File: src/rtl/mem_bus_arbiter_pkg.sv
// Shared definitions for the two-master instruction/data memory arbiter.
package mem_bus_arbiter_pkg;

  typedef enum logic [1:0] {
    ST_IDLE = 2'd0,
    ST_REQ  = 2'd1,
    ST_RESP = 2'd2
  } state_t;

  localparam logic GNT_I = 1'b0;
  localparam logic GNT_D = 1'b1;

  localparam int unsigned TIMEOUT_DEFAULT = 15;

endpackage

File: src/rtl/mem_bus_arbiter.sv
// Round-robin arbiter serialising instruction fetches and data loads/stores onto
// one strobe/ack memory port, absorbing the memory's one-cycle read-data lag.
module mem_bus_arbiter
  import mem_bus_arbiter_pkg::*;
#(
  parameter int unsigned AW      = 32,
  parameter int unsigned DW      = 32,
  parameter int unsigned TIMEOUT = TIMEOUT_DEFAULT
) (
  input  logic          clk,
  input  logic          rst_n,
  input  logic [AW-1:0] i_adr_i,
  input  logic          i_stb_i,
  output logic [DW-1:0] i_dat_o,
  output logic          i_ack_o,
  input  logic [AW-1:0] d_adr_i,
  input  logic [DW-1:0] d_dat_i,
  input  logic          d_we_i,
  input  logic          d_stb_i,
  output logic [DW-1:0] d_dat_o,
  output logic          d_ack_o,
  output logic [AW:0]   s_adr_o,
  output logic [DW-1:0] s_dat_o,
  output logic          s_we_o,
  output logic          s_stb_o,
  input  logic [DW-1:0] s_dat_i,
  input  logic          s_ack_i,
  output logic          bus_err
);

  localparam int unsigned CW = $clog2(TIMEOUT + 1);

  state_t        r_state, w_state_nxt;
  logic          r_gnt, w_gnt_nxt;
  logic          r_last, w_last_nxt;
  logic [CW-1:0] r_cnt, w_cnt_nxt;
  logic [AW:0]   r_s_adr, w_s_adr_nxt;
  logic [DW-1:0] r_s_dat, w_s_dat_nxt;
  logic          r_s_we, w_s_we_nxt;
  logic          r_s_stb, w_s_stb_nxt;
  logic [DW-1:0] r_i_dat, w_i_dat_nxt;
  logic          r_i_ack, w_i_ack_nxt;
  logic [DW-1:0] r_d_dat, w_d_dat_nxt;
  logic          r_d_ack, w_d_ack_nxt;
  logic          r_bus_err, w_bus_err_nxt;

  logic          w_i_req;
  logic          w_d_req;
  logic          w_sel;
  logic [CW-1:0] w_cnt_inc;

  // A master's strobe is still high in its own ack cycle; mask it so it is not re-granted.
  assign w_i_req   = i_stb_i & ~r_i_ack;
  assign w_d_req   = d_stb_i & ~r_d_ack;
  assign w_sel     = (w_i_req && w_d_req) ? ((r_last == GNT_I) ? GNT_D : GNT_I)
                                          : (w_d_req ? GNT_D : GNT_I);
  assign w_cnt_inc = r_cnt + CW'(1);

  always_comb begin
    w_state_nxt   = r_state;
    w_gnt_nxt     = r_gnt;
    w_last_nxt    = r_last;
    w_cnt_nxt     = r_cnt;
    w_s_adr_nxt   = r_s_adr;
    w_s_dat_nxt   = r_s_dat;
    w_s_we_nxt    = r_s_we;
    w_s_stb_nxt   = r_s_stb;
    w_i_dat_nxt   = r_i_dat;
    w_i_ack_nxt   = 1'b0;
    w_d_dat_nxt   = r_d_dat;
    w_d_ack_nxt   = 1'b0;
    w_bus_err_nxt = r_bus_err;

    case (r_state)
      ST_IDLE: begin
        // Hold off while the memory still shows an ack from a previous access.
        if (!s_ack_i && (w_i_req || w_d_req)) begin
          w_gnt_nxt   = w_sel;
          w_s_adr_nxt = (w_sel == GNT_D) ? {1'b0, d_adr_i} : {1'b0, i_adr_i};
          w_s_dat_nxt = (w_sel == GNT_D) ? d_dat_i : '0;
          w_s_we_nxt  = (w_sel == GNT_D) & d_we_i;
          w_s_stb_nxt = 1'b1;
          w_cnt_nxt   = '0;
          w_state_nxt = ST_REQ;
        end
      end

      ST_REQ: begin
        if (s_ack_i) begin
          w_s_stb_nxt = 1'b0;
          w_state_nxt = ST_RESP;
        end else if (w_cnt_inc == CW'(TIMEOUT)) begin
          w_s_stb_nxt   = 1'b0;
          w_bus_err_nxt = 1'b1;
          if (r_gnt == GNT_D) begin
            w_d_ack_nxt = 1'b1;
            w_d_dat_nxt = '0;
          end else begin
            w_i_ack_nxt = 1'b1;
            w_i_dat_nxt = '0;
          end
          w_state_nxt = ST_IDLE;
        end else begin
          w_cnt_nxt = w_cnt_inc;
        end
      end

      ST_RESP: begin
        if (r_gnt == GNT_D) begin
          w_d_ack_nxt = 1'b1;
          if (!r_s_we) w_d_dat_nxt = s_dat_i;
        end else begin
          w_i_ack_nxt = 1'b1;
          w_i_dat_nxt = s_dat_i;
        end
        w_last_nxt  = r_gnt;
        w_state_nxt = ST_IDLE;
      end

      default: w_state_nxt = ST_IDLE;
    endcase
  end

  always_ff @(posedge clk) begin
    if (!rst_n) begin
      r_state   <= ST_IDLE;
      r_gnt     <= GNT_I;
      r_last    <= GNT_I;
      r_cnt     <= '0;
      r_s_adr   <= '0;
      r_s_dat   <= '0;
      r_s_we    <= 1'b0;
      r_s_stb   <= 1'b0;
      r_i_dat   <= '0;
      r_i_ack   <= 1'b0;
      r_d_dat   <= '0;
      r_d_ack   <= 1'b0;
      r_bus_err <= 1'b0;
    end else begin
      r_state   <= w_state_nxt;
      r_gnt     <= w_gnt_nxt;
      r_last    <= w_last_nxt;
      r_cnt     <= w_cnt_nxt;
      r_s_adr   <= w_s_adr_nxt;
      r_s_dat   <= w_s_dat_nxt;
      r_s_we    <= w_s_we_nxt;
      r_s_stb   <= w_s_stb_nxt;
      r_i_dat   <= w_i_dat_nxt;
      r_i_ack   <= w_i_ack_nxt;
      r_d_dat   <= w_d_dat_nxt;
      r_d_ack   <= w_d_ack_nxt;
      r_bus_err <= w_bus_err_nxt;
    end
  end

  assign i_dat_o = r_i_dat;
  assign i_ack_o = r_i_ack;
  assign d_dat_o = r_d_dat;
  assign d_ack_o = r_d_ack;
  assign s_adr_o = r_s_adr;
  assign s_dat_o = r_s_dat;
  assign s_we_o  = r_s_we;
  assign s_stb_o = r_s_stb;
  assign bus_err = r_bus_err;

endmodule

File: config.mk
export PLATFORM = asap7
export DESIGN_NAME = mem_bus_arbiter
export DESIGN_NICKNAME = d
export VERILOG_FILES = /design/src/rtl/mem_bus_arbiter_pkg.sv /design/src/rtl/mem_bus_arbiter.sv
export SDC_FILE = /design/constraint.sdc
export NUM_CORES = 1
export LEC_CHECK = 0
export BUFFER_PORTS_ARGS = -buffer_cell BUFx4_ASAP7_75t_R
export CAP_MARGIN = 20
export CORE_ASPECT_RATIO = 0.9
export CORE_MARGIN = 1.2
export CORE_UTILIZATION = 46
export CORNER = TC
export CTS_CLUSTER_DIAMETER = 50
export DETAILED_ROUTE_END_ITERATION = 6
export GPL_TIMING_DRIVEN = 0
export PLACE_DENSITY = 0.79
export SYNTH_ARGS = -nofsm -noshare
export SYNTH_HDL_FRONTEND = slang
export SYNTH_SLANG_ARGS = --single-unit
File: constraint.sdc
# times in ps, capacitances in fF
create_clock -name clk -period 254 [get_ports clk]
set_input_delay 12.7 -clock clk [delete_from_list [all_inputs] [get_ports clk]]
set_output_delay 12.7 -clock clk [all_outputs]
set_load 2 [all_outputs]
File: asap7_excerpts/config.mk
# From asap7/config.mk (excerpt)
# The design's config.mk overrides what is set with ?=.
export DONT_USE_CELLS          = *x1p*_ASAP7* *xp*_ASAP7*
export DONT_USE_CELLS          += SDF* ICG*
export IO_PLACER_H             ?= M4
export IO_PLACER_V             ?= M5
export PLACE_DENSITY ?= 0.60
export MIN_ROUTING_LAYER       ?= M2
export MIN_CLK_ROUTING_LAYER   ?= M4
export MAX_ROUTING_LAYER       ?= M7
File: asap7_excerpts/tech.lef
# From asap7/lef/asap7_tech_1x_201209.lef (excerpt)
LAYER M2
  TYPE ROUTING ;
  DIRECTION HORIZONTAL ;
  WIDTH 0.018 ;
  PITCH 0.045 0.036 ;
END M2
LAYER M3
  TYPE ROUTING ;
  DIRECTION VERTICAL ;
  PITCH 0.036 ;
  WIDTH 0.018 ;
END M3
LAYER M4
  TYPE ROUTING ;
  DIRECTION HORIZONTAL ;
  PITCH 0.048 ;
  WIDTH 0.024 ;
END M4
LAYER M5
  TYPE ROUTING ;
  DIRECTION VERTICAL ;
  PITCH 0.048 ;
  WIDTH 0.024 ;
END M5
LAYER M6
  TYPE ROUTING ;
  DIRECTION HORIZONTAL ;
  PITCH 0.064 ;
  WIDTH 0.032 ;
END M6
LAYER M7
  TYPE ROUTING ;
  DIRECTION VERTICAL ;
  PITCH 0.064 ;
  WIDTH 0.032 ;
  TYPE ROUTING ;
  DIRECTION VERTICAL ;
END M7
# From asap7/lef/asap7sc7p5t_28_R_1x_220121a.lef (excerpt)
SITE asap7sc7p5t
  CLASS CORE ;
  SIZE 0.054 BY 0.270 ;
END asap7sc7p5t
File: asap7_excerpts/setRC.tcl
# From asap7/setRC.tcl (excerpt)
# Resistance in kohm and capacitance in fF, per um of wire. Final timing uses extracted values instead.
set_layer_rc -layer M2 -resistance 4.62311E-02 -capacitance 1.84542E-01
set_layer_rc -layer M3 -resistance 3.63251E-02 -capacitance 1.53955E-01
set_layer_rc -layer M4 -resistance 2.03083E-02 -capacitance 1.89434E-01
set_layer_rc -layer M5 -resistance 1.93005E-02 -capacitance 1.71593E-01
set_layer_rc -layer M6 -resistance 1.18619E-02 -capacitance 1.76146E-01
set_layer_rc -layer M7 -resistance 1.25311E-02 -capacitance 1.47030E-01
set_wire_rc -signal -resistance 3.23151E-02 -capacitance 1.73323E-01
set_wire_rc -clock -resistance 5.13971E-02 -capacitance 1.44549E-01
File: asap7_excerpts/cells.lib
/* Parts of the Liberty data used for synthesis and timing (excerpt, values as in the source).
   Cells: for some kinds of gate, the type with the most instances after synthesis of run 1. It also
   covers part of the worst setup path after layout of run 1. Delay tables are given for some arcs
   of that path, cut to the rows and columns near its slews and loads. Of an arc's conditions, only
   those that set its delay on the path are kept. The other tables are samples, cut to their first
   index points. All files have the units and conditions of the first. Everything else is left out.
   */
/* asap7/lib/NLDM/asap7sc7p5t_AO_RVT_TT_nldm_211120.lib.gz */
library (asap7sc7p5t_AO_RVT_TT_nldm_211120) {
  delay_model : table_lookup;
  capacitive_load_unit (1,ff);
  leakage_power_unit : "1pW";
  time_unit : "1ps";
  voltage_unit : "1V";
  nom_temperature : 25;
  nom_voltage : 0.7;
  operating_conditions (PVT_0P7V_25C) {
    process : 1;
    temperature : 25;
    voltage : 0.7;
  }
  lu_table_template (delay_template_7x7_x1) {
    variable_1 : input_net_transition;
    variable_2 : total_output_net_capacitance;
  }
  cell (AO21x2_ASAP7_75t_R) {
    area : 0.10206;
    pin (Y) {
      direction : output;
      function : "(A1 * A2) + (B)";
      timing () {
        related_pin : "B";
        timing_sense : positive_unate;
        timing_type : combinational;
        when : "(!A1 * A2)";
        cell_fall (delay_template_7x7_x1) {
          index_1 ("5, 10, 20");
          index_2 ("1.44, 2.88");
          values ( \
            "25.3696, 28.8538", \
            "26.6295, 30.1124", \
            "29.1894, 32.6963" \
          );
        }
      }
    }
    pin (A1) {
      direction : input;
      capacitance : 0.556339;
    }
    pin (A2) {
      direction : input;
      capacitance : 0.5718;
    }
    pin (B) {
      direction : input;
      capacitance : 0.572446;
    }
  }
}
/* asap7/lib/NLDM/asap7sc7p5t_INVBUF_RVT_TT_nldm_220122.lib.gz */
library (asap7sc7p5t_INVBUF_RVT_TT_nldm_211120) {
  lu_table_template (delay_template_7x7_x1) {
    variable_1 : input_net_transition;
    variable_2 : total_output_net_capacitance;
  }
  cell (BUFx6f_ASAP7_75t_R) {
    area : 0.1458;
    pin (Y) {
      direction : output;
      function : "A";
      timing () {
        related_pin : "A";
        timing_sense : positive_unate;
        timing_type : combinational;
        cell_fall (delay_template_7x7_x1) {
          index_1 ("10, 20, 40");
          index_2 ("2.88, 5.76");
          values ( \
            "17.6858, 19.9362", \
            "21.2604, 23.4789", \
            "27.2737, 29.6023" \
          );
        }
      }
    }
    pin (A) {
      direction : input;
      capacitance : 1.20287;
    }
  }
  cell (INVx1_ASAP7_75t_R) {
    area : 0.04374;
    leakage_power () {
      value : 51.1588;
    }
    pin (Y) {
      direction : output;
      function : "!A";
    }
    pin (A) {
      direction : input;
      capacitance : 0.619928;
    }
  }
  cell (INVx4_ASAP7_75t_R) {
    area : 0.08748;
    pin (Y) {
      direction : output;
      function : "!A";
      timing () {
        related_pin : "A";
        timing_sense : negative_unate;
        timing_type : combinational;
        cell_fall (delay_template_7x7_x1) {
          index_1 ("40, 80");
          index_2 ("2.88, 5.76");
          values ( \
            "12.6876, 17.405", \
            "16.5167, 23.0462" \
          );
        }
      }
    }
    pin (A) {
      direction : input;
      capacitance : 2.33645;
    }
  }
}
/* asap7/lib/NLDM/asap7sc7p5t_OA_RVT_TT_nldm_211120.lib.gz */
library (asap7sc7p5t_OA_RVT_TT_nldm_211120) {
  lu_table_template (delay_template_7x7_x1) {
    variable_1 : input_net_transition;
    variable_2 : total_output_net_capacitance;
  }
  cell (OA211x2_ASAP7_75t_R) {
    area : 0.11664;
    leakage_power () {
      value : 158.446;
    }
    pin (Y) {
      direction : output;
      function : "(A1 * B * C) + (A2 * B * C)";
      timing () {
        related_pin : "A1";
        timing_sense : positive_unate;
        timing_type : combinational;
        cell_fall (delay_template_7x7_x1) {
          index_1 ("5, 10, 20");
          index_2 ("1.44, 2.88");
          values ( \
            "31.6938, 35.6554", \
            "32.9037, 36.8356", \
            "35.2463, 39.199" \
          );
        }
      }
    }
    pin (A1) {
      direction : input;
      capacitance : 0.488092;
    }
    pin (A2) {
      direction : input;
      capacitance : 0.516908;
    }
    pin (B) {
      direction : input;
      capacitance : 0.393812;
    }
    pin (C) {
      direction : input;
      capacitance : 0.404454;
    }
  }
  cell (OA22x2_ASAP7_75t_R) {
    area : 0.1458;
    pin (Y) {
      direction : output;
      function : "(A1 * B1) + (A1 * B2) + (A2 * B1) + (A2 * B2)";
      timing () {
        related_pin : "A2";
        timing_sense : positive_unate;
        timing_type : combinational;
        when : "(!A1 * B1 * !B2)";
        cell_fall (delay_template_7x7_x1) {
          index_1 ("10, 20, 40");
          index_2 ("5.76, 11.52");
          values ( \
            "35.6188, 45.8705", \
            "38.8268, 49.0919", \
            "44.9234, 55.2082" \
          );
        }
      }
    }
    pin (A1) {
      direction : input;
      capacitance : 0.547235;
    }
    pin (A2) {
      direction : input;
      capacitance : 0.585863;
    }
    pin (B1) {
      direction : input;
      capacitance : 0.500152;
    }
    pin (B2) {
      direction : input;
      capacitance : 0.554659;
    }
  }
}
/* asap7/lib/NLDM/asap7sc7p5t_SEQ_RVT_TT_nldm_220123.lib */
library (asap7sc7p5t_SEQ_RVT_TT_nldm_220123) {
  lu_table_template (delay_template_7x7) {
    variable_1 : input_net_transition;
    variable_2 : total_output_net_capacitance;
  }
  power_lut_template (passive_power_template_7x1) {
    variable_1 : input_transition_time;
  }
  cell (DFFHQNx1_ASAP7_75t_R) {
    area : 0.2916;
    leakage_power () {
      value : 229.737;
    }
    pin (QN) {
      direction : output;
      function : "IQN";
      timing () {
        related_pin : "CLK";
        timing_sense : non_unate;
        timing_type : rising_edge;
        cell_rise (delay_template_7x7) {
          index_1 ("5, 10, 20");
          index_2 ("1.44, 2.88, 5.76");
          values ( \
            "51.7585, 59.6949, 73.0025", \
            "53.4897, 61.4278, 74.7336", \
            "56.7494, 64.6866, 77.9935" \
          );
        }
      }
    }
    pin (CLK) {
      direction : input;
      capacitance : 0.474736;
      internal_power () {
        when : "(!D * !QN)";
        fall_power (passive_power_template_7x1) {
          index_1 ("5, 10");
          values ( \
            "0.573837, 0.570405" \
          );
        }
      }
    }
    pin (D) {
      direction : input;
      capacitance : 0.558822;
    }
    ff (IQN,IQNN) {
      clocked_on : "CLK";
      next_state : "!D";
    }
  }
}
/* asap7/lib/NLDM/asap7sc7p5t_SIMPLE_RVT_TT_nldm_211120.lib.gz */
library (asap7sc7p5t_SIMPLE_RVT_TT_nldm_211120) {
  lu_table_template (delay_template_7x7_x1) {
    variable_1 : input_net_transition;
    variable_2 : total_output_net_capacitance;
  }
  cell (AND2x2_ASAP7_75t_R) {
    area : 0.08748;
    leakage_power () {
      value : 149.786;
    }
    pin (Y) {
      direction : output;
      function : "(A * B)";
    }
    pin (A) {
      direction : input;
      capacitance : 0.483326;
    }
    pin (B) {
      direction : input;
      capacitance : 0.526322;
    }
  }
  cell (OR3x1_ASAP7_75t_R) {
    area : 0.08748;
    pin (Y) {
      direction : output;
      function : "(A) + (B) + (C)";
      timing () {
        related_pin : "A";
        timing_sense : positive_unate;
        timing_type : combinational;
        cell_fall (delay_template_7x7_x1) {
          index_1 ("10, 20");
          index_2 ("0.72, 1.44, 2.88");
          values ( \
            "26.7856, 30.3813, 36.3023", \
            "29.6559, 33.2429, 39.1567" \
          );
        }
      }
    }
    pin (A) {
      direction : input;
      capacitance : 0.591509;
    }
    pin (B) {
      direction : input;
      capacitance : 0.553062;
    }
    pin (C) {
      direction : input;
      capacitance : 0.553348;
    }
  }
}
After elaboration in Yosys (flattened, before gate mapping)
Index checks and enable logic that the tools add are counted.
Widths: inputs -> output; s select.
Operators by class
  $add $sub $neg: 1
  equal/unequal tests: 13
  mux-type cells: 36
  bitwise logic cells: 6
  reductions and logical operators: 14
Operators by type and width (count)
  $mux 32: 11
  $pmux 32 s2: 2
  $ne 2x2->1 const B: 9
  $mux 1: 12
  $mux 4: 3
  $pmux 4 s2: 1
  $mux 2: 3
  $pmux 1 s2: 3
  $reduce_and 3->1: 2
  $reduce_and 6->1: 1
  $reduce_and 5->1: 1
  $add 4x1->4 const B: 1
  $eq 4x4->1 const B: 1
  $pmux 2 s2: 1
  $reduce_and 2->1: 2
  $reduce_and 4->1: 1
  $reduce_bool 2->1: 2
  $and 1x1->1: 3
  $ne 3x3->1 const B: 1
  $not 1->1: 3
  $eq 2x1->1 const B: 1
  $eq 2x2->1 const B: 1
  $logic_and 1x1->1: 2
  $logic_not 2->1: 1
  other kinds (2): 2
Word-level totals
  bits in registers: 142
  bits of input ports: 134
  output and inout port bits: 134
  word-level logic and storage cells: 83

Logic depth before layout (Yosys ltp)
Gate-level depths: netlist of run 1.
  depth in word-level cells: 6
  depth in mapped cells: 7

Worst setup path after synthesis of run 1
Ideal clock, no wire load.
  kind: flip-flop to flip-flop
  start point: register r_cnt[0]
  end point: register r_d_dat[10], in the netlist d_dat_o[10]
  library setup time: 17.2 ps
  arrival: 242.9 ps
  slack: -6.1 ps
  stages on the path, launching flop included: 7
  buffers on the path: 1
  clock period less this slack: 260.1 ps
  path through: DFFHQNx1 INVx1 OR4x1 OA22x2 NOR2x1 BUFx3 AO21x2
On the way
  cells in the longest elaborated chain, start to end: 4
RTL lines
  start: declaration: line mem_bus_arbiter.sv:36  | logic [CW-1:0] r_cnt, w_cnt_nxt;
  start signal: assignment: line mem_bus_arbiter.sv:143  | r_cnt <= w_cnt_nxt;
  $add 4x1->4: line mem_bus_arbiter.sv:57  | assign w_cnt_inc = r_cnt + CW'(1);
  $eq 4x4->1: line mem_bus_arbiter.sv:92  | end else if (w_cnt_inc == CW'(TIMEOUT)) begin
  $ne 2x2->1 (no source line)
  $reduce_and 6->1 (no source line)
  end signal: assignment: line mem_bus_arbiter.sv:150  | r_d_dat <= w_d_dat_nxt;
  end: declaration: line mem_bus_arbiter.sv:43  | logic [DW-1:0] r_d_dat, w_d_dat_nxt;
No other way between the ends.
A chain may end at the register's enable or synchronous reset.

Worst setup path after layout of run 1
  start point: register r_state[1]
  end point: register r_d_dat[26], in the netlist d_dat_o[26]
On the way
  cells in the longest elaborated chain, start to end: 3
  elaborated cells on any way between the ends: 10
  classes of those cells: eq/ne (7); mux (1); reduce/logical (2)
RTL lines
  start: declaration: line mem_bus_arbiter.sv:33  | state_t r_state, w_state_nxt;
  start signal: assignment: line mem_bus_arbiter.sv:140  | r_state <= w_state_nxt;
  $eq 2x2->1 or $eq 2x1->1 (tied branches): line mem_bus_arbiter.sv:74  | case (r_state)
  $ne 2x2->1 (no source line) or $reduce_bool 2->1 (tied branches)
  $reduce_and 6->1 (no source line)
Several ways; a longest one is shown, not always the timed one.

The excerpt's cells in the synthesized netlist of run 1
Cells by type
  DFFHQNx1: count 141, area of all instances 41.116 µm²
  INVx1: count 140, area of all instances 6.124 µm²
  AND2x2: count 70, area of all instances 6.124 µm²
  OA211x2: count 67, area of all instances 7.815 µm²
  AO21x2: count 30, area of all instances 3.062 µm²
  OR3x1: count 5, area of all instances 0.437 µm²
  BUFx6f: count 4, area of all instances 0.583 µm²
  OA22x2: count 1, area of all instances 0.146 µm²
  INVx4: count 1, area of all instances 0.087 µm²
  types not in the excerpt (16): count 257, area of all instances 24.553 µm²
  all cells: count 716, area of all instances 90.046 µm²

Cell delays on the worst setup path of the routed design of run 1
Extracted parasitics: loads include the wires, and delays are computed at the effective capacitance, not at the whole load.
Start of the path
  kind: flip-flop to flip-flop
  launch clock arrival: 81.3 ps
Arc by arc
  DFFHQNx1: pins CLK -> QN, edges rise -> rise, input wire delay 0.0 ps, input slew 14.0 ps, load capacitance 4.16 fF, arc delay 68.5 ps
  INVx4: pins A -> Y, edges rise -> fall, input wire delay 0.4 ps, input slew 49.2 ps, load capacitance 2.67 fF, arc delay 13.1 ps
  OR3x1: pins A -> Y, edges fall -> fall, input wire delay 0.2 ps, input slew 14.8 ps, load capacitance 1.30 fF, arc delay 31.0 ps
  BUFx6f: pins A -> Y, edges fall -> fall, input wire delay 0.1 ps, input slew 15.9 ps, load capacitance 5.19 fF, arc delay 21.4 ps
  OA22x2: pins A2 -> Y, edges fall -> fall, input wire delay 0.4 ps, input slew 11.1 ps, load capacitance 8.51 fF, arc delay 40.0 ps
  BUFx6f: pins A -> Y, edges fall -> fall, input wire delay 1.1 ps, input slew 38.1 ps, load capacitance 3.78 fF, arc delay 27.3 ps
  OA211x2: pins A1 -> Y, edges fall -> fall, input wire delay 0.4 ps, input slew 10.2 ps, load capacitance 0.74 fF, arc delay 31.0 ps
  AO21x2: pins B -> Y, edges fall -> fall, input wire delay 0.1 ps, input slew 13.0 ps, load capacitance 0.65 fF, arc delay 25.5 ps
End of the path
  arrival: 341.8 ps
  data required time: 329.1 ps
  slack: -12.7 ps

==> flow_summary_export.csv, run 1 <==
group,metric,value,unit
route,dr_total_vias,8547,
power,p_leak,0.155,uW
place,dp.final_hpwl,1850,um
yosys,synth.distinct_cells,25,
setup_path,cp_common_cell,"BUFx6f_ASAP7_75t_R",
yosys,synthesis.area_per_instance,0.126,sq um
setup_path,timing.critical_path.from_type,"flop",
floorplanning,die-width,17.1,um
route,drt_iter0_drc,180,
timing,fin_worst_skew,4.52,ps
route,top_layer_used,"M5",
setup_path,ff2ff_setup_slack,-13,ps
timing,setup_viol_count_final,60,
place,dp_slack,-18.7,ps
power,share_seq_of_total_power,39.3,%
clocking,worst_setup_hold_path_clk_slew,15,ps
setup_path,slowest_delay,68,ps
setup_path,crit_chain,"INVx4 > OR3x1 > BUFx6f > OA22x2 > BUFx6f > OA211x2 > AO21x2",
setup_path,worstSetupStartpoint,"r_state[1]",
setup_path,number_of_buffers_and_inverters_on_the_critical_path,3,
min_path,worst_hold_path_type,"input port to flop",
timing,layout_setup_ws,-12.7,ps
timing,slew_headroom,81.3,%
route,route.layer.m2.wl,925,um
place,place.gp.congestion,0.544,
yosys,netlist_top_cells_area,"DFFHQNx1_ASAP7_75t_R, OA211x2_ASAP7_75t_R, AND2x2_ASAP7_75t_R",
clocking,cts.htree.levels,4,
layout,postLayoutCoreUtil,75.8,%
min_path,holdCritStartpoint,"i_adr_i[18]",
global_route,largest_net_degree_at_the_start_of_global_routing,17,
layout,finalNonFillerCells,1330,
clocking,clock_sinks,141,
route,m3_wirelength,1250,um
job,cap_viol_max_count,0,
setup_path,critical_path.slowest_cell,"DFFHQNx1_ASAP7_75t_R",
global_route,grt.overflow.total,0,
status,result_of_the_run,"finished, violations left",
timing,grt_setup_unrepaired,"true",
global_route,global_route_wire_length_before_repair,4090,um
floorplanning,floorplan.io_pins,268,
setup_path,critical_path_class,"flop to flop",
timing,final_min_period_over_clock_period,105,%
power,overall_power_of_the_completed_layout,1810,uW
clocking,worst_skew_pair.late_latency,82,ps
floorplanning,starting_utilization_of_the_core_area,47.3,%
timing,achievable-frequency,3750,MHz
global_route,gr-usage-all-layers,11.8,%
power,combinationalPowerShare,18.3,%
clocking,clk_path_buf_depth,2,
yosys,library_cell_with_the_highest_instance_count_after_synthesis,"DFFHQNx1_ASAP7_75t_R",
route,average_via_count_per_standard_cell,6.43,
yosys,synth_ff_type,"DFFHQNx1_ASAP7_75t_R",
setup_path,r2r_start,"r_state[1]",
yosys,synth_area_leader_cell,"DFFHQNx1_ASAP7_75t_R",
layout,syn_to_final_growth,60.1,%
layout,number_of_filler_instances_in_the_final_layout,865,
yosys,synth-async-reset-ratio,0,%
clocking,cts_tree,"built",
place,dp_cells,1078,
route,wl_per_cell,2.02,um
power,clock_network_fraction_of_total_power,42.4,%
setup_path,critical_path.top_delay_family,"compound AO/OA/AOI/OAI gates",
layout,final_layout_size_suffix_gt1_share,61.7,%
clocking,cts_buffers,17,
setup_path,path_max_fanout,6,
place,port_buffers,266,
yosys,synth_largest_type_area_fraction,45.7,%
power,internal_power,1400,uW
route,detail_route_antenna_nets,0,
place,placedInstanceArea,120,sq um
timing,final_hold_viol_count,0,
power,peakVddDrop,6.71,mV
route,drt_drc_violations_left,0,
floorplanning,placementRows,48,
power,power.share.switching,22.4,%
layout,postLayoutCellArea,144,sq um
clocking,clock_tree.root_cell,"BUFx4_ASAP7_75t_R",
layout,multi_input_comb_area,38.2,sq um
yosys,postSynthRegisterBits,141,
floorplanning,die_area,269,sq um
setup_path,worstPathArrival,342,ps
yosys,synth_warnings,1,
layout,ff_latch_area,41.1,sq um
global_route,grt_pass1_vias,8344,
yosys,synth_cells,716,
layout,final_nets,1355,
layout,n_antenna_cell,0,
setup_path,required,329,ps
timing,period_minus_slack,267,ps
route,detail_route.wirelength,2690,um
power,power.density,12500,nW/um^2
timing,finalMaxSlewViolations,0,
yosys,netlist_top_cells_count,"DFFHQNx1_ASAP7_75t_R, INVx1_ASAP7_75t_R, AND2x2_ASAP7_75t_R",
yosys,synth_fp_nets,850,
yosys,synth_sequential_area_ratio,45.7,%
floorplanning,core-area,190,sq um
route,drt_pre_antenna_iters,4,
yosys,netlist_area,90.0,sq um
floorplanning,dieHeight,15.7,um
power,p_sw,405,uW
setup_path,end_kind,"flop",
status,violations,"setup timing",
timing,worst_slew_pin_tran,59.8,ps
route,m4_wire_length,360,um
==> through the flow <==
stage,hold slack (ps),setup TNS (ps)
after floorplan,14.6,-47.3
after global placement,42.6,-1326
after detailed placement,42.9,-1525
after CTS,0.477,-288
after global routing,0.299,-934
final,4.19,-534
==> layer usage <==
layer / track usage, % / vias to the layer above
M4: 6.79 / 157
M5: 4.13 / 0
M3: 23.1 / 606
M2: 23.9 / 4379
M1: - / 3405
M7: 0 / -
M6: 0 / 0
==> power groups by stage <==
| stage | clock [uW] | combinational [uW] | sequential, uW |
|---|---|---|---|
| after floorplan | 0 | 144 | 728 |
| after global placement | 0 | 259 | 729 |
| after detailed placement | 0 | 260 | 729 |
| after CTS | 770 | 321 | 709 |
| after global routing | 790 | 345 | 709 |
| final | 766 | 331 | 709 |
==> worst reg2reg max path: stages (launching register included) <==
cell and delay (ps):
DFFHQNx1_ASAP7_75t_R 68, INVx4_ASAP7_75t_R 14, OR3x1_ASAP7_75t_R 31, BUFx6f_ASAP7_75t_R 21, OA22x2_ASAP7_75t_R 40, BUFx6f_ASAP7_75t_R 28, OA211x2_ASAP7_75t_R 31, AO21x2_ASAP7_75t_R 26
==> final cells by class <==
type / count / area share (%)
Multi-Input combinational cell: 374 / 26.5
Timing Repair Buffer: 485 / 30.3
Tie cell: 1 / 0.0303
Clock buffer: 29 / 4.25
Tap cell: 96 / 1.94
Buffer: 60 / 3.99
Sequential cell: 141 / 28.5
Inverter: 141 / 4.32
Clock inverter: 3 / 0.172
==> final timing paths <==
kind	endpoint	cells after the start
max reg2reg	d_dat_o[26]	7
min	s_adr_o[18]	4
max	d_dat_o[26]	7
min reg2reg	i_dat_o[1]	2
==> cell usage in the layout, fill, tap and decap left out, drive strengths merged <==
cell and n:
AND2 70, AOI211 1, AO21 67, AOI22 1
AO22 33, TIELO 1, NAND2 34, OAI21 3
BUF 574, INV 144, AND4 4, OR3 5
OA211 67, NOR2 5, OR2 1, DFFHQN 141
OA22 2, AND3 37, OR4 2, AO32 32
OA21 10
==> what timing repair did <==
| item | CTS | global route |
|---|---|---|
| endpoints found under the setup margin | 126 | 122 |
| gates resized for setup | 30 | 25 |
| setup buffers | 10 | 0 |
| hold buffers | 197 | 8 |
| endpoints found under the hold margin | 131 | 7 |
| pin swaps | 3 | 4 |
| cloned | 4 | 3 |
==> state kept, by name, indices dropped and copies added, names as in the netlist <==
| name | cells |
|---|---|
| s_adr_o | 32 |
| s_we_o | 1 |
| i_ack_o | 1 |
| i_dat_o | 32 |
| s_stb_o | 1 |
| s_dat_o | 32 |
| d_ack_o | 1 |
| r_cnt | 4 |
| bus_err | 1 |
| r_last | 1 |
| r_gnt | 1 |
| d_dat_o | 32 |
| r_state | 2 |
==> cell families after synthesis <==
kind of cell | share of synthesized area, %
compound gates | 26.7
buf+inv | 12.2
simple gates | 15.4
flops | 45.7
other cells | 0.0486
(Power assumes the default switching activity.)
==> inputs of run 2 (changes only) <==
--- a/config.mk
+++ b/config.mk
@@ -5,16 +5,18 @@
 export SDC_FILE = /design/constraint.sdc
 export NUM_CORES = 1
 export LEC_CHECK = 0
+export ABC_AREA = 1
 export BUFFER_PORTS_ARGS = -buffer_cell BUFx4_ASAP7_75t_R
 export CAP_MARGIN = 20
 export CORE_ASPECT_RATIO = 0.9
 export CORE_MARGIN = 1.2
-export CORE_UTILIZATION = 46
+export CORE_UTILIZATION = 48
 export CORNER = TC
 export CTS_CLUSTER_DIAMETER = 50
 export DETAILED_ROUTE_END_ITERATION = 6
 export GPL_TIMING_DRIVEN = 0
 export PLACE_DENSITY = 0.79
+export SLEW_MARGIN = 20
 export SYNTH_ARGS = -nofsm -noshare
 export SYNTH_HDL_FRONTEND = slang
 export SYNTH_SLANG_ARGS = --single-unit
==> run 2 against run 1 <==
  * The run still ends with setup timing unresolved
  * Design area rose by 17%
  * Non-clock buffer count is 109 higher
  * Cell count rose by 22%
  * Synthesized area increased by 20%
  * Clock power shrank 11%
  * Critical path depth increased by 1
  * Highest routed layer unchanged
  * Sequential share of layout area down 4.2 points
  * Combinational power is 33% higher
  * Die area rose by 12%
==> flow_summary_export.csv, run 2 <==
group,metric,value,unit
status,result_of_the_run,"finished, violations left",
status,violations,"setup timing",
yosys,synth_largest_type_area_fraction,38.2,%
route,drt_iter0_drc,155,
setup_path,ff2ff_setup_slack,-4,ps
floorplanning,starting_utilization_of_the_core_area,48.8,%
floorplanning,dieHeight,16.6,um
timing,final_min_period_over_clock_period,101,%
clocking,cts_tree,"built",
route,average_via_count_per_standard_cell,6.29,
yosys,synth_warnings,1,
global_route,largest_net_degree_at_the_start_of_global_routing,17,
setup_path,end_kind,"flop",
floorplanning,die_area,302,sq um
layout,finalNonFillerCells,1621,
floorplanning,core-area,221,sq um
floorplanning,placementRows,52,
clocking,clock_tree.root_cell,"BUFx4_ASAP7_75t_R",
yosys,netlist_area,108,sq um
layout,layout_commonest_cell,"BUFx2_ASAP7_75t_R",
yosys,synth-async-reset-ratio,0,%
layout,final_layout_size_suffix_gt1_share,46.9,%
route,detail_route.wirelength,3260,um
yosys,library_cell_with_the_highest_instance_count_after_synthesis,"INVx1_ASAP7_75t_R",
layout,final_nets,1638,
power,overall_power_of_the_completed_layout,1830,uW
yosys,synth_fp_nets,1034,
route,wl_per_cell,2.01,um
timing,achievable-frequency,3880,MHz
layout,n_antenna_cell,0,
setup_path,worstPathArrival,332,ps
global_route,gr-usage-all-layers,12.4,%
timing,final_hold_viol_count,0,
timing,holdWs,2.62,ps
layout,final_cell_mix,"BUFx2_ASAP7_75t_R, BUFx4_ASAP7_75t_R, INVx1_ASAP7_75t_R",
clocking,clock_sinks,141,
power,share_seq_of_total_power,38.7,%
layout,postLayoutCoreUtil,76.7,%
layout,multi_input_comb_area,55.0,sq um
timing,final.setup.tns,-3.70,ps
floorplanning,floorplan.io_pins,268,
yosys,synth_cells,900,
yosys,netlist_top_cells_area,"DFFHQNx1_ASAP7_75t_R, AOI21x1_ASAP7_75t_R, NAND2x1_ASAP7_75t_R",
timing,layout_setup_ws,-3.70,ps
timing,slew_headroom,77.2,%
power,internal_power,1320,uW
power,power.share.switching,27.7,%
timing,worst_slew_pin_tran,72.9,ps
clocking,worst_skew_pair.late_latency,84,ps
global_route,grt_pass1_vias,9628,
layout,number_of_filler_instances_in_the_final_layout,975,
route,detail_route_antenna_nets,0,
setup_path,critical_path_class,"flop to flop",
clocking,cts.htree.levels,4,
yosys,postSynthRegisterBits,141,
yosys,synth_area_leader_cell,"DFFHQNx1_ASAP7_75t_R",
route,dr_total_vias,10200,
layout,syn_to_final_growth,57.1,%
power,p_leak,0.172,uW
yosys,synth_sequential_area_ratio,38.2,%
timing,setup_viol_count_final,1,
layout,ff_latch_area,41.1,sq um
global_route,grt.overflow.total,0,
timing,period_minus_slack,258,ps
timing,finalMaxSlewViolations,0,
job,cap_viol_max_count,0,
yosys,netlist_top_cells_count,"INVx1_ASAP7_75t_R, DFFHQNx1_ASAP7_75t_R, AOI21x1_ASAP7_75t_R",
power,clock_network_fraction_of_total_power,37.3,%
power,power.density,10800,nW/um^2
place,dp.final_hpwl,2050,um
global_route,global_route_wire_length_before_repair,4810,um
yosys,synthesis.area_per_instance,0.120,sq um
place,dp_cells,1269,
power,combinationalPowerShare,24.0,%
power,peakVddDrop,7.57,mV
setup_path,required,328,ps
clocking,clk_path_buf_depth,2,
place,port_buffers,265,
setup_path,path_max_fanout,7,
clocking,cts_buffers,17,
min_path,worst_hold_path_type,"input port to flop",
timing,fin_worst_skew,5.18,ps
floorplanning,die-width,18.2,um
route,drt_drc_violations_left,0,
yosys,synth_ff_type,"DFFHQNx1_ASAP7_75t_R",
place,place.gp.congestion,0.568,
power,p_sw,507,uW
setup_path,timing.critical_path.from_type,"flop",
timing,grt_setup_unrepaired,"true",
clocking,worst_setup_hold_path_clk_slew,15,ps
yosys,synth.distinct_cells,21,
route,drt_pre_antenna_iters,4,
run 2: cell count changes after synthesis, sizes merged, moves of 29 or more:
cell   delta
NOR2     +68
NAND3    +33
AO21     +34
NAND2    +75
AO32     -32
AND3     +29
OAI21    +37
AO22     -33
AND2     -65
OA211    -67
AOI21   +107
run 2: per-stage QoR:
step                      instance area, sq um  setup slack [ps]
final                                      169             -3.70
after global routing                       169             -8.28
after CTS                                  164            -0.212
after detailed placement                   138             -27.2
after global placement                     138             -27.2
after floorplan                            108            -0.689
run 2: repair_timing:
action,4_1_cts,5_1_grt
gates cloned,0,4
hold endpoints to repair,134,31
endpoints found under the setup margin,123,89
setup buffers,13,9
pin swaps,5,9
gates resized for setup,22,48
hold buffers,264,31
run 2: logic make-up (layout without fill, tap and decap cells):
family / Yosys count / after routing / share of synthesized area, %
flip-flops: 141 / 141 / 38.2
other: 1 / 1 / 0.0406
AND/OR/NAND/NOR: 290 / 291 / 26.2
buffers and inverters: 217 / 833 / 11.2
AO/OA/AOI/OAI: 251 / 251 / 24.4
run 2: final timing paths:
kind                                   from           to  cells past startpoint
worst max-delay path                d_ack_o  s_dat_o[15]                      8
worst min-delay path            s_dat_i[16]  i_dat_o[16]                      5
worst min register to register       r_last       r_last                      1
worst max register to register      d_ack_o  s_dat_o[15]                      8
run 2: layout make-up:
class	count	area share (%)
Buffer	69	3.97
Clock buffer	22	2.74
Clock inverter	10	0.638
Inverter	147	3.86
Multi-Input combinational cell	542	32.5
Sequential cell	141	24.3
Tap cell	104	1.79
Tie cell	1	0.0259
Timing Repair Buffer	585	30.1
run 2: metal layers:
metal / wire length, um / global-route usage (%) / up-vias / share of wire [%]
M1: - / - / 4054 / -
M2: 1060 / 25.3 / 5262 / 33
M3: 1620 / 25.3 / 701 / 50
M4: 379 / 5.28 / 184 / 12
M5: 191 / 4.69 / 0 / 5.9
M6: 0 / 0 / 0 / 0
M7: 0 / 0 / - / 0
run 2: power by group through the flow:
| stage | Sequential (uW) | Clock, uW | Combinational, uW |
|---|---|---|---|
| floorplan | 729 | 0 | 206 |
| global placement | 731 | 0 | 326 |
| detailed placement | 731 | 0 | 327 |
| CTS | 709 | 686 | 409 |
| global route | 709 | 703 | 457 |
| finish | 709 | 682 | 440 |
run 2: worst max-delay path: stages, from the launching register on:
cell,delay [ps]
DFFHQNx1_ASAP7_75t_R,56
NAND2x1_ASAP7_75t_R,27
BUFx3_ASAP7_75t_R,26
INVx4_ASAP7_75t_R,9
NAND2x2_ASAP7_75t_R,28
NOR2x2_ASAP7_75t_R,33
BUFx6f_ASAP7_75t_R,33
NAND2x2_ASAP7_75t_R,18
AOI21x1_ASAP7_75t_R,12
==> inputs of run 3 (changes only) <==
==> constraint.sdc (replaced) <==
# times in ps, capacitances in fF
create_clock -name clk -period 254 [get_ports clk]
set_input_delay 12.7 -clock clk [delete_from_list [all_inputs] [get_ports clk]]
set_output_delay 12.7 -clock clk [all_outputs]
set_load 1 [all_outputs]
==> run 3 against run 2 <==
  * The flow still finishes with violations (setup timing)
  * Sequential share of layout area shrank 0.16 points
  * Non-clock buffer count shrank 6
  * Combinational power shrank 2%
  * Critical path depth grew 1
  * Critical path type unchanged
  * Critical endpoint is now s_adr_o[26]
==> flow_summary_export.csv, run 3 (same netlist as run 2, synthesis figures left out) <==
group,metric,value,unit
status,result_of_the_run,"finished, violations left",
status,violations,"setup timing",
layout,layout_commonest_cell,"BUFx2_ASAP7_75t_R",
floorplanning,core-area,221,sq um
timing,worst_slew_pin_tran,73.1,ps
place,dp.final_hpwl,2050,um
layout,postLayoutCoreUtil,77.2,%
setup_path,crit-reg2reg-capture,"s_adr_o[26]",
setup_path,r2r_start,"i_ack_o",
power,p_leak,0.174,uW
floorplanning,die-width,18.2,um
clocking,cts_tree,"built",
layout,syn_to_final_growth,58.1,%
job,cap_viol_max_count,0,
setup_path,ff2ff_setup_slack,-2,ps
timing,finalMaxSlewViolations,0,
setup_path,critical_path_class,"flop to flop",
floorplanning,floorplan.io_pins,268,
floorplanning,die_area,302,sq um
route,drt_pre_antenna_iters,4,
global_route,global_route_wire_length_before_repair,4710,um
layout,final_cell_mix,"BUFx2_ASAP7_75t_R, BUFx4_ASAP7_75t_R, INVx1_ASAP7_75t_R",
place,place.gp.congestion,0.557,
power,power.density,11400,nW/um^2
route,dr_total_vias,10100,
timing,setup_viol_count_final,3,
setup_path,worstSetupStartpoint,"i_ack_o",
setup_path,worstPathArrival,324,ps
clocking,worst_setup_hold_path_clk_slew,17,ps
layout,final_layout_size_suffix_gt1_share,47.4,%
layout,number_of_filler_instances_in_the_final_layout,966,
floorplanning,starting_utilization_of_the_core_area,48.8,%
route,detail_route_antenna_nets,0,
timing,fin_worst_skew,7.33,ps
floorplanning,dieHeight,16.6,um
timing,final_hold_viol_count,0,
route,drt_drc_violations_left,0,
clocking,clock_sinks,141,
setup_path,end_kind,"flop",
power,overall_power_of_the_completed_layout,1940,uW
global_route,grt.overflow.total,0,
timing,period_minus_slack,256,ps
setup_path,endpoint,"s_adr_o[26]",
layout,n_antenna_cell,0,
setup_path,path_max_fanout,10,
layout,finalNonFillerCells,1614,
global_route,largest_net_degree_at_the_start_of_global_routing,17,
clocking,worst_skew_pair.late_latency,85,ps
clocking,cts.htree.levels,4,
floorplanning,placementRows,52,
timing,slew_headroom,77.2,%
min_path,worst_hold_path_type,"input port to flop",
route,detail_route.wirelength,3170,um
timing,layout_setup_ws,-1.74,ps
route,wl_per_cell,1.96,um
place,dp_cells,1269,
route,average_via_count_per_standard_cell,6.23,
clocking,clk_path_buf_depth,2,
power,peakVddDrop,8.62,mV
clocking,cts_buffers,17,
timing,grt_setup_unrepaired,"true",
setup_path,worst-r2r-cell-count,9,
timing,final_min_period_over_clock_period,101,%
global_route,grt_pass1_vias,9591,
setup_path,required,322,ps
layout,final_nets,1631,
timing,achievable-frequency,3910,MHz
setup_path,timing.critical_path.from_type,"flop",
global_route,gr-usage-all-layers,12.1,%
route,drt_iter0_drc,109,
place,port_buffers,265,
clocking,clock_tree.root_cell,"BUFx4_ASAP7_75t_R",
timing,holdWs,6.81,ps
run 3: changes by cell type in the layout (fill, tap and decap cells not counted), moves of 4 or more:
cell	previous run	this run
BUFx3_ASAP7_75t_R	28	17
NAND2x1_ASAP7_75t_R	101	90
NAND2x2_ASAP7_75t_R	8	19
BUFx2_ASAP7_75t_R	329	334
INVx3_ASAP7_75t_R	7	3
run 3: worst min path at each step:
stage                     start  slack [ps]  cells past startpoint          end
finish               i_adr_i[0]           7                      6   s_adr_o[0]
CTS                  i_adr_i[0]         -13                      5   s_adr_o[0]
floorplan               s_ack_i          15                      1   r_state[1]
global placement          rst_n          42                      3     r_cnt[0]
detailed placement        rst_n          42                      3     r_cnt[0]
global route        d_adr_i[22]           2                      6  s_adr_o[22]
run 3: layout make-up:
type | count | area (sq um) | share of cell area [%]
Buffer | 69 | 6.65 | 3.90
Clock buffer | 23 | 5.67 | 3.33
Clock inverter | 9 | 1.14 | 0.668
Inverter | 147 | 6.50 | 3.82
Multi-Input combinational cell | 541 | 55.6 | 32.7
Sequential cell | 141 | 41.1 | 24.2
Tap cell | 104 | 3.03 | 1.78
Tie cell | 1 | 0.0437 | 0.0257
Timing Repair Buffer | 579 | 50.5 | 29.7
run 3: report_power, final:
| group | total (uW) | leakage [uW] | internal (uW) | switching (uW) |
|---|---|---|---|---|
| logic | 430 | 0.133 | 227 | 202 |
| clock network | 801 | 0.00991 | 500 | 301 |
| registers | 709 | 0.0312 | 696 | 12.5 |
run 3: stage by stage:
step / setup TNS [ps] / area, sq um / setup slack [ps]
detailed placement: -1962 / 138 / -26.6
CTS: -5.54 / 165 / -1.60
finish: -2.76 / 170 / -1.74
global route: -165 / 170 / -9.15
global placement: -1938 / 138 / -25.5
floorplan: -13.8 / 108 / -0.689
run 3: timing repair:
action	in CTS	in global routing
gates resized for setup	18	60
setup buffers	12	1
endpoints found under the hold margin	135	35
setup endpoints to repair	122	96
pin swaps	4	15
hold buffers	263	35
gates cloned	0	3
run 3: routing by layer:
metal	share of wire [%]	vias to the layer above	wire [um]	GRT usage, %
M7	0.16	-	5	0.279
M4	12	199	375	5.58
M3	49	676	1560	24.4
M2	33	5145	1040	24.6
M5	5.9	2	187	4.32
M6	0	2	0	0
M1	-	4039	-	-
run 3: critical path, cell delays in order, from the launching register on:
cell and delay, ps:
DFFHQNx1_ASAP7_75t_R 56, NAND2x1_ASAP7_75t_R 21, BUFx3_ASAP7_75t_R 21, AOI21x1_ASAP7_75t_R 15
NAND2x2_ASAP7_75t_R 21, BUFx6f_ASAP7_75t_R 23, BUFx3_ASAP7_75t_R 28, AO21x1_ASAP7_75t_R 24
NOR2x1_ASAP7_75t_R 15, NOR2x1_ASAP7_75t_R 13
